<file path="config.mk">
export PLATFORM = ihp-sg13g2
export DESIGN_NAME = processor_pc
export DESIGN_NICKNAME = d
export VERILOG_FILES = /design/src/rtl/processor_pc.sv
export SDC_FILE = /design/constraint.sdc
export NUM_CORES = 1
export LEC_CHECK = 0
export ABC_AREA = 1
export BUFFER_PORTS_ARGS = -buffer_cell sg13g2_buf_2
export CAP_MARGIN = 15
export CORE_AREA = 20 20 83 86
export CTS_BUF_LIST = sg13g2_buf_16
export CTS_CLUSTER_SIZE = 7
export DETAILED_ROUTE_END_ITERATION = 8
export DIE_AREA = 0 0 103 106
export PLACE_DENSITY = 0.55
export SLEW_MARGIN = 20
export SYNTH_ARGS = -nofsm -noshare
export SYNTH_HDL_FRONTEND = slang
export SYNTH_SLANG_ARGS = --single-unit
</file>
<file path="constraint.sdc">
create_clock -name clk -period 1.3 [get_ports clk]
set_input_delay 0.13 -clock clk [delete_from_list [all_inputs] [get_ports clk]]
set_output_delay 0.13 -clock clk [all_outputs]
set_load 0.02 [all_outputs]
</file>
<file path="src/rtl/processor_pc.sv">
`default_nettype none
// ============================================================================
// Module   : processor_pc
// Purpose  : Program counter sequencer: increment, branch load, or halt-freeze.
// Revision : 1.0 - initial release
// ============================================================================
module processor_pc #(
    parameter int PC_W     = 10,
    parameter int RESET_PC = 0,
    parameter int PC_INC   = 1
) (
    input  logic            clk,
    input  logic            rst,
    input  logic [PC_W-1:0] BADR,
    input  logic            hlt,
    input  logic            bra,
    output logic [PC_W-1:0] PC,
    output logic            halted
);

    localparam logic [PC_W-1:0] C_RESET_PC = PC_W'(RESET_PC);
    localparam logic [PC_W-1:0] C_PC_INC   = PC_W'(PC_INC);

    typedef enum logic [0:0] {
        ST_RUN  = 1'b0,
        ST_HALT = 1'b1
    } state_t;

    state_t          state_q, state_d;
    logic [PC_W-1:0] pc_q, pc_d;

    always_ff @(posedge clk or negedge rst) begin
        if (!rst) begin
            state_q <= ST_RUN;
            pc_q    <= C_RESET_PC;
        end else begin
            state_q <= state_d;
            pc_q    <= pc_d;
        end
    end

    // Halt outranks branch; leaving HALT updates PC on the same edge.
    always_comb begin
        state_d = state_q;
        pc_d    = pc_q;
        if (hlt) begin
            state_d = ST_HALT;
        end else begin
            state_d = ST_RUN;
            if (bra) begin
                pc_d = BADR;
            end else begin
                pc_d = pc_q + C_PC_INC;
            end
        end
    end

    assign PC     = pc_q;
    assign halted = (state_q == ST_HALT);

endmodule
`default_nettype wire

</file>
==> out/metrics.yaml, run 1 <==
cells_and_area:
  diodes: 0
  drive_above_1_share_pct: 29.25
  layout.cells.non_filler: 106
  final_area_um2: 1459
  finalNetCount: 121
  area_delta_synth_final_pct: 30.52
  n_fill_cell: 246
placement:
  place_inst: 102
  place_congestion: 0.5203
  hpwl_um: 1929
  numPortBuffers: 24
  place_area_um2: 1317
drt:
  avgViaCountPerCell: 5.311
  wl_metal4_um: 8
  wirelength_um: 2334
  vias: 563
  dr_wl_metal3_um: 1162
  drtIter0Drc: 46
  ant_nets: 0
  metal2_length_um: 1163
  wl_per_cell_um: 22.02
  drt-pass1-iter-count: 3
  drc: 0
die:
  die-area_um2: 10920
  start_util_pct: 29.62
  pin_count: 25
  num_tap_cells: 0
  die_w_um: 103
  core_um2: 3774
  placementRows: 16
  die_h_um: 106
grt:
  grt_pass1_vias: 572
  grt-ovfl-total: 0
  antenna_found_initial: 0
  grt_usage_pct: 3.246
  grt_pass1_wl_um: 3549
  grt_max_degree: 9
clocking:
  numClockSinks: 11
  cts_resized: 0
  htree_levels: 1
  cts-hold-fix-buffers: 0
  numCtsBuffers: 3
  clock_latency_ns: 0.12
  cts_tree: "built"
  cts.clk_slew.worst_paths_ns: 0.02
  cts_root_buffer: "buf_16"
  cts_setup_buffers: 0
  clockBufferDepth: 2
worst_setup_path:
  startpoint_type: "register"
  crit_path_end: "PC[9]"
  cp_cell_sequence: "nand2_2, nor3_2, nand3_1, nor3_2, nand2_1, nand2_1, nand3_1, nand2_1, nand2_1"
  startpoint: "PC[1]"
  worstPathRequired_ns: 1.31
  end_kind: "register"
  max_stage_delay_ns: 0.20
  crit_type: "register to register"
  ff2ff_path_depth: 9
  crit_top_cell: "nand2_1"
  crit_arrival_ns: 1.16
  r2r-end: "PC[9]"
  slowest_stage: "dfrbpq_1"
  r2r_start: "PC[1]"
  path_max_fanout: 4
  r2r_slack_ns: 0.15
logic_synthesis:
  synth-seq-cells: 11
  yosysWarnings: 1
  syn_inst: 77
  syn_area_um2: 1118
  avgSynthCellArea_um2: 14.52
  yosysTopAreaCell: "dfrbpq_1"
  yosys.area.top_type_share_pct: 48.22
  ys_types: 19
  ys_seq_area_share_pct: 48.22
  synth.net_count: 91
  synth_area_leaders: "dfrbpq_1, o21ai_1, nand2_1, inv_1, a21oi_1"
timing:
  period_share_pct: 88.66
  fin_setup_tns_ns: 0
  clock.fmax_ghz: 0.8676
  final_hold_viol_count: 0
  max-slew-margin-rel_pct: 92.63
  slew_viol_final: 0
  setup_violations: 0
  rsz0062_at_grt: "no"
  period_minus_slack_ns: 1.153
  drv_fanout: 0
  finClkSkew_ns: 0.0005733
  worstMarginPinSlew_ns: 0.1848
power:
  power_density_nw_per_um2: 772.2
  power_leakage_nw: 153.4
  peakVddDrop_mv: 1.914
run:
  maxCapViolations: 0
min_path:
  min-delay-path-class: "input port to register"
  hold_start: "hlt"
outcome:
  status: "finished clean"
how the worst min path moves through the flow:
stage	to	slack (ns)	depth (start not counted)
2_1_floorplan	halted	0.16	0
3_3_place_gp	halted	0.26	1
3_5_place_dp	halted	0.26	1
4_1_cts	halted	0.13	1
5_1_grt	halted	0.14	1
6_report	halted	0.14	1
worst max-delay path, delay by kind of cell (launching register included):
kind             cells  cell delay, ns
flip-flops           1            0.20
AND/OR/NAND/NOR      9            0.82
cell usage in the layout, fill, tap and decap left out, drive strengths merged:
cell    Yosys  final
a21oi       7      7
dfrbpq     11     11
o21ai      10     10
nor3        2      2
nand3       3      3
nand2      13     13
buf         3     31
inv        13     14
a21o        1      1
and2        1      1
nor2        6      6
a22oi       4      4
xnor2       1      1
xor2        1      1
nand2b      1      1
layout make-up:
cell class / count / area [µm²] / share of cell area, %
sequential: 11 / 538.9 / 36.94
multi-input combinational: 50 / 459.0 / 31.47
timing repair buffer: 28 / 246.8 / 16.92
clock buffer: 3 / 136.1 / 9.328
inverter: 13 / 72.58 / 4.975
clock inverter: 1 / 5.443 / 0.3731
cell families (layout without fill, tap and decap cells):
group	Yosys count	count (layout)	synth area share (%)
flip-flops	11	11	48.22
AO/OA/AOI/OAI	22	22	18.82
buffers and inverters	16	45	10.72
XOR/XNOR	2	2	2.598
AND/OR/NAND/NOR	26	26	19.65
synthesized netlist by cell type, drive strengths merged:
| cell | number |
|---|---|
| a21oi | 7 |
| inv | 13 |
| and2 | 1 |
| a22oi | 4 |
| a21o | 1 |
| nor3 | 2 |
| dfrbpq | 11 |
| nand3 | 3 |
| xor2 | 1 |
| o21ai | 10 |
| xnor2 | 1 |
| nand2 | 13 |
| nand2b | 1 |
| buf | 3 |
| nor2 | 6 |
where the power goes:
part / internal [mW] / switching [mW]
Combinational: 0.0627 / 0.0915
Clock: 0.338 / 0.105
Sequential: 0.507 / 0.0224
Total: 0.907 / 0.219
sequential cells by signal (all words and copies together), names as in the netlist:
signal	cells
halted	1
PC	10
per-stage QoR:
step                      power [mW]  setup WS, ns  hold WS (ns)  util, %
final                          1.126        0.1474        0.1398    38.65
after global routing           1.173      0.003163        0.1385    38.65
after CTS                      1.138        0.1298        0.1321    38.65
after detailed placement      0.6908        0.1286        0.2640    34.90
after global placement        0.6892        0.1995        0.2635    34.90
after floorplan               0.6233        0.2085        0.1622        -
routing by layer:
metal	up-vias	GRT usage (%)	share of wire (%)
Metal5	-	0	0
Metal4	0	0	0.34
Metal3	2	5.662	50
Metal2	244	7.586	50
Metal1	317	-	-
(Power assumes the default switching activity.)
==> run 2: changes to the inputs <==
Settings changed: CTS_BUF_LIST sg13g2_buf_16 to sg13g2_buf_8.
==> out/metrics.yaml, run 2 (synthesis results as in run 1) <==
outcome:
  status: "finished clean"
clocking:
  numCtsBuffers: 3  # unchanged
  cts.clk_slew.worst_paths_ns: 0.03  # about the same
  htree_levels: 1  # unchanged
  cts_root_buffer: "buf_8"
  clockBufferDepth: 2  # unchanged
  cts_tree: "built"
  numClockSinks: 11  # unchanged
  clock_latency_ns: 0.13  # about the same
grt:
  grt_util_metal2_pct: 7.586  # unchanged
  grt_pass1_wl_um: 3542  # -0.20%
  grt_util_metal3_pct: 5.563  # -0.099 points
  grt_util_metal4_pct: 0  # unchanged
  grt_pass1_vias: 572  # unchanged
  grt_usage_pct: 3.217  # -0.029 points
  antenna_found_initial: 0  # unchanged
  grt_max_degree: 9  # unchanged
  grt-ovfl-total: 0  # unchanged
  busiest_layer: "Metal2"
power:
  p_int_uw: 741.7  # -18%
  p_sw_uw: 199.7  # -8.9%
  seq_power_share_pct: 56.1  # +9.1 points
  finalPower_uw: 941.5  # -16%
  power_leakage_nw: 155.0  # +1.1%
  switching_share_pct: 21.21  # +1.8 points
  peakVddDrop_mv: 3.084  # +61%
  comb_power_share_pct: 16.4  # +2.7 points
  power_density_nw_per_um2: 668.7  # -13%
  pwr-share-clk_pct: 27.4  # -12 points
cells_and_area:
  finalNetCount: 123  # +1.7%
  final_common_cell: "buf_2"
  drive_above_1_share_pct: 28.70  # -0.54 points
  area_delta_synth_final_pct: 25.97
  mostFrequentLayoutCells: "buf_2, inv_1, nand2_1, dfrbpq_1, o21ai_1"
  largest_reg_flops: 10  # unchanged
  n_fill_cell: 251  # +2.0%
  diodes: 0  # unchanged
worst_setup_path:
  path_buf_inv: 0  # unchanged
  cp.depth: 9  # unchanged
  startpoint: "PC[1]"
  crit_path_end: "PC[9]"
  r2r-end: "PC[9]"
  crit_arrival_ns: 1.14  # -0.02 ns
  max_stage_delay_ns: 0.21  # about the same
  slowest_stage: "dfrbpq_1"
  cp_cell_sequence: "nand2_2, nor3_2, nand3_1, nor3_2, nand2_1, nand2_1, nand3_1, nand2_1, nand2_1"
  path_max_fanout: 4  # unchanged
  ff2ff_path_depth: 9  # unchanged
  crit_type: "register to register"
  r2r_slack_ns: 0.18  # +0.03 ns
  crit_top_cell: "nand2_1"
  startpoint_type: "register"
  worstPathRequired_ns: 1.31  # about the same
  r2r_start: "PC[1]"
  end_kind: "register"
  cp_top_family: "simple AND/OR/NAND/NOR gates"
timing:
  worstMarginPinSlew_ns: 0.1648  # -0.02004 ns
  finClkSkew_ns: 0.0006901  # +0.0001168 ns
  rsz0062_at_grt: "no"
  period_minus_slack_ns: 1.124  # -0.02838 ns
  clock.fmax_ghz: 0.8895  # +2.5%
  drv_fanout: 0  # unchanged
  fin_setup_tns_ns: 0  # unchanged
  slew_viol_final: 0  # unchanged
  max-slew-margin-rel_pct: 93.43  # +0.80 points
  period_share_pct: 86.48  # -2.2 points
  setup_violations: 0  # unchanged
  final_hold_viol_count: 0  # unchanged
drt:
  drtIter0Drc: 47  # +2.2%
  wirelength_um: 2314  # -0.86%
  wl_per_cell_um: 21.43  # -2.7%
  avgViaCountPerCell: 5.278  # -0.63%
  drt-pass1-iter-count: 3  # unchanged
  drc: 0  # unchanged
  vias: 570  # +1.2%
  ant_nets: 0  # unchanged
die:
  core_um2: 3774  # unchanged
  die_h_um: 106  # unchanged
  start_util_pct: 29.62  # unchanged
  die-area_um2: 10920  # unchanged
  die_w_um: 103  # unchanged
  num_tap_cells: 0  # unchanged
  pin_count: 25  # unchanged
  placementRows: 16  # unchanged
placement:
  hpwl_um: 1929  # unchanged
  numPortBuffers: 24  # unchanged
  place_congestion: 0.5203  # unchanged
run:
  maxCapViolations: 0  # unchanged
min_path:
  min-delay-path-class: "input port to register"
==> run 2: worst min path at each step <==
stage / cells after the start / to / start
4_1_cts: 1 / halted / hlt
3_3_place_gp: 1 / halted / hlt
3_5_place_dp: 1 / halted / hlt
5_1_grt: 1 / halted / hlt
6_report: 1 / halted / hlt
2_1_floorplan: 0 / halted / hlt
==> run 2: per-stage QoR <==
stage | setup WS [ns] | instance area [µm²] | hold slack [ns] | utilization (%) | cells
after CTS | 0.1268 | 1393 | 0.1280 | 36.92 | 106
after floorplan | 0.2085 | 1118 | 0.1622 | - | 77
final | 0.1758 | 1408 | 0.1330 | 37.31 | 108
after global placement | 0.1995 | 1317 | 0.2635 | 34.90 | 102
after detailed placement | 0.1286 | 1317 | 0.2640 | 34.90 | 102
after global routing | 0.03773 | 1408 | 0.1310 | 37.31 | 108
==> run 2: repair_timing <==
item                                    in CTS  in global routing
hold buffers                                 0                  0
hold endpoints to repair                     0                  0
endpoints found under the setup margin       0                  1
setup buffers                                0                  2
gates resized for setup                      0                  0
==> run 2: power groups by stage <==
| stage | registers, mW | logic [mW] | clock network, mW |
|---|---|---|---|
| final | 0.528 | 0.155 | 0.258 |
| after detailed placement | 0.533 | 0.158 | 0 |
| after global routing | 0.534 | 0.174 | 0.281 |
| after floorplan | 0.555 | 0.0683 | 0 |
| after CTS | 0.530 | 0.158 | 0.265 |
| after global placement | 0.531 | 0.158 | 0 |
==> run 2: cell type report <==
| cell class | instances | area, µm² | area share [%] |
|---|---|---|---|
| timing repair buffer | 30 | 261.3 | 18.56 |
| multi-input combinational | 50 | 459.0 | 32.60 |
| sequential | 11 | 538.9 | 38.27 |
| clock inverter | 1 | 5.443 | 0.3866 |
| clock buffer | 3 | 70.76 | 5.026 |
| inverter | 13 | 72.58 | 5.155 |
==> run 2: worst reg2reg max path, stage delays in order, from the launching register on <==
cell and delay, ns:
dfrbpq_1 0.21, nand2_2 0.08, nor3_2 0.10, nand3_1 0.17
nor3_2 0.17, nand2_1 0.08, nand2_1 0.04, nand3_1 0.07
nand2_1 0.04, nand2_1 0.04
==> run 2: layer usage <==
metal	vias up	wire length, µm
Metal5	-	0
Metal1	323	-
Metal4	0	43
Metal3	6	1130
Metal2	241	1141
==> run 3: changes to the inputs <==
Settings changed: ABC_AREA 1 to default, CAP_MARGIN 15 to 10.
==> out/metrics.yaml, run 3 <==
outcome:
  status: "finished clean"
drt:
  drt-pass1-iter-count: 4  # +1
  vias: 635  # +11%
  drtIter0Drc: 41  # -13%
  ant_nets: 0  # unchanged
  wirelength_um: 2646  # +14%
  metal2_length_um: 1359  # +19%
  drc: 0  # unchanged
  avgViaCountPerCell: 5.991  # +14%
  wl_per_cell_um: 24.96  # +17%
  dr_wl_metal3_um: 1244  # +10%
  dr.max_layer_used: "Metal4"
  wl_metal4_um: 42  # -2.3%
logic_synthesis:
  yosys.area_share.simple_pct: 24.07  # +4.4 points
  yosysTopAreaCell: "dfrbpq_1"
  syn_inst: 75  # -2.6%
  synth.net_count: 89  # -2.2%
  yosysWarnings: 1  # unchanged
  yosysMostFrequentCell: "dfrbpq_1"
  avgSynthCellArea_um2: 14.97  # +3.2%
  ys_seq_area_share_pct: 47.99  # -0.23 points
  synth_xor_area_share_pct: 0  # -2.6 points
  synth_ff_type: "dfrbpq_1"
  synth_compound_area_share_pct: 22.12  # +3.3 points
  ys_types: 19  # unchanged
  muxShareOfSynthArea_pct: 1.616  # +1.6 points
  synthTopCellsByCount: "dfrbpq_1, a21oi_1, o21ai_1, nand2b_1, inv_1"
  synth-seq-cells: 11  # unchanged
  synth_area_leaders: "dfrbpq_1, a21oi_1, o21ai_1, nand2b_1, nand3_1"
  syn_area_um2: 1123  # +0.49%
  synth_comb_area_leader: "simple AND/OR/NAND/NOR gates"
  yosys.area.top_type_share_pct: 47.99  # -0.23 points
power:
  power_density_nw_per_um2: 700.3  # +4.7%
  finalPower_mw: 1.008  # +7.0%
  power_leakage_nw: 150.8  # -2.7%
  peakVddDrop_mv: 4.833  # +57%
die:
  num_tap_cells: 0  # unchanged
  core_um2: 3774  # unchanged
  die_h_um: 106  # unchanged
  placementRows: 16  # unchanged
  die-area_um2: 10920  # unchanged
  die_w_um: 103  # unchanged
  pin_count: 25  # unchanged
  start_util_pct: 29.76  # +0.14 points
placement:
  place_congestion: 0.5071  # -2.5%
  hpwl_um: 2145  # +11%
  place_inst: 102  # unchanged
  numPortBuffers: 24  # unchanged
clocking:
  cts_resized: 0  # unchanged
  clockBufferDepth: 2  # unchanged
  cts-hold-fix-buffers: 0  # unchanged
  cts_tree: "built"
  cts.clk_slew.worst_paths_ns: 0.03  # about the same
  numClockSinks: 11  # unchanged
  cts_root_buffer: "buf_8"
  numCtsBuffers: 3  # unchanged
  cts_setup_buffers: 0  # unchanged
  htree_levels: 1  # unchanged
  clock_latency_ns: 0.13  # about the same
worst_setup_path:
  path_max_fanout: 7  # +3
  max_stage_delay_ns: 0.24  # +0.03 ns
  worstPathRequired_ns: 1.29  # -0.02 ns
  startpoint_type: "register"
  crit_type: "register to register"
  end_kind: "register"
  crit_arrival_ns: 1.01  # -0.13 ns
  slowest_stage: "dfrbpq_1"
  cp_cell_sequence: "and3_2, nand4_1, nor3_1, a221oi_1"
timing:
  fin_hold_ws_ns: 0.1500  # +0.01703 ns
  rsz0062_at_grt: "no"
  finClkSkew_ns: 0.0005592  # -0.0001310 ns
  fin_setup_tns_ns: 0  # unchanged
  setup_violations: 0  # unchanged
  final_hold_viol_count: 0  # unchanged
  worstMarginPinSlew_ns: 0.2779  # +0.1132 ns
  period_minus_slack_ns: 1.013  # -0.1111 ns
  max-slew-margin-rel_pct: 88.91  # -4.5 points
  slew_viol_final: 0  # unchanged
  drv_fanout: 0  # unchanged
  period_share_pct: 77.93  # -8.5 points
  clock.fmax_ghz: 0.9871  # +11%
grt:
  grt_max_degree: 9  # unchanged
  grt_usage_pct: 3.555  # +0.34 points
  grt_pass1_wl_um: 4032  # +14%
  grt_pass1_vias: 619  # +8.2%
  antenna_found_initial: 0  # unchanged
  grt-ovfl-total: 0  # unchanged
cells_and_area:
  finalNetCount: 121  # -1.6%
  diodes: 0  # unchanged
  layout.cells.non_filler: 106  # -1.9%
  mostFrequentLayoutCells: "buf_2, dfrbpq_1, a21oi_1, o21ai_1"
  largest_reg_flops: 10  # unchanged
  n_fill_cell: 256  # +2.0%
  seqCellArea_um2: 538.9  # unchanged
  final_common_cell: "buf_2"
  multi_input_area_um2: 537.1  # +17%
  drive_above_1_share_pct: 26.42  # -2.3 points
  area_delta_synth_final_pct: 28.11
run:
  maxCapViolations: 0  # unchanged
min_path:
  min-delay-path-class: "input port to register"
## run 3: kinds of logic after synthesis
logic type / count (synthesis)
muxes: 1
and+or+nand+nor: 30
DFF: 11
buffers and inverters: 8
AOI/OAI and AO/OA: 25
## run 3: worst paths after layout
path	start	end	slack (ns)	depth (start not counted)
max	PC[0]	PC[9]	0.29	4
min	hlt	halted	0.15	1
max reg2reg	PC[0]	PC[9]	0.29	4
min reg2reg	PC[6]	PC[6]	0.32	2
max in group asynchronous	rst	PC[3]	0.83	2
min in group asynchronous	rst	PC[9]	0.23	1
## run 3: power breakdown
group	switching, mW	internal (mW)
Sequential	0.0389	0.517
Combinational	0.110	0.0835
Clock	0.0855	0.172
## run 3: critical path, delay by kind of cell, from the launching register on
| family | cells | cell delay, ns |
|---|---|---|
| flip-flops | 1 | 0.24 |
| AO/OA/AOI/OAI | 1 | 0.10 |
| AND/OR/NAND/NOR | 3 | 0.54 |
## run 3: metrics by stage
| stage | setup WS (ns) | cell area (µm²) | utilization (%) |
|---|---|---|---|
| after floorplan | 0.3373 | 1123 | - |
| after global placement | 0.3547 | 1363 | 36.11 |
| after detailed placement | 0.3126 | 1363 | 36.11 |
| after CTS | 0.2937 | 1439 | 38.13 |
| after global routing | 0.2045 | 1439 | 38.13 |
| final | 0.2870 | 1439 | 38.13 |
## run 3: per-layer routing
layer   vias to the layer above  track usage, %
Metal5                        -               0
Metal4                        0               0
Metal3                        9           5.793
Metal2                      287           8.874
Metal1                      339               -
## run 3: layout make-up
type	count	area share, %
Clock buffer	3	4.918
Clock inverter	1	0.3783
Inverter	6	2.270
Multi-Input combinational cell	56	37.33
Sequential cell	11	37.45
Timing Repair Buffer	29	17.65
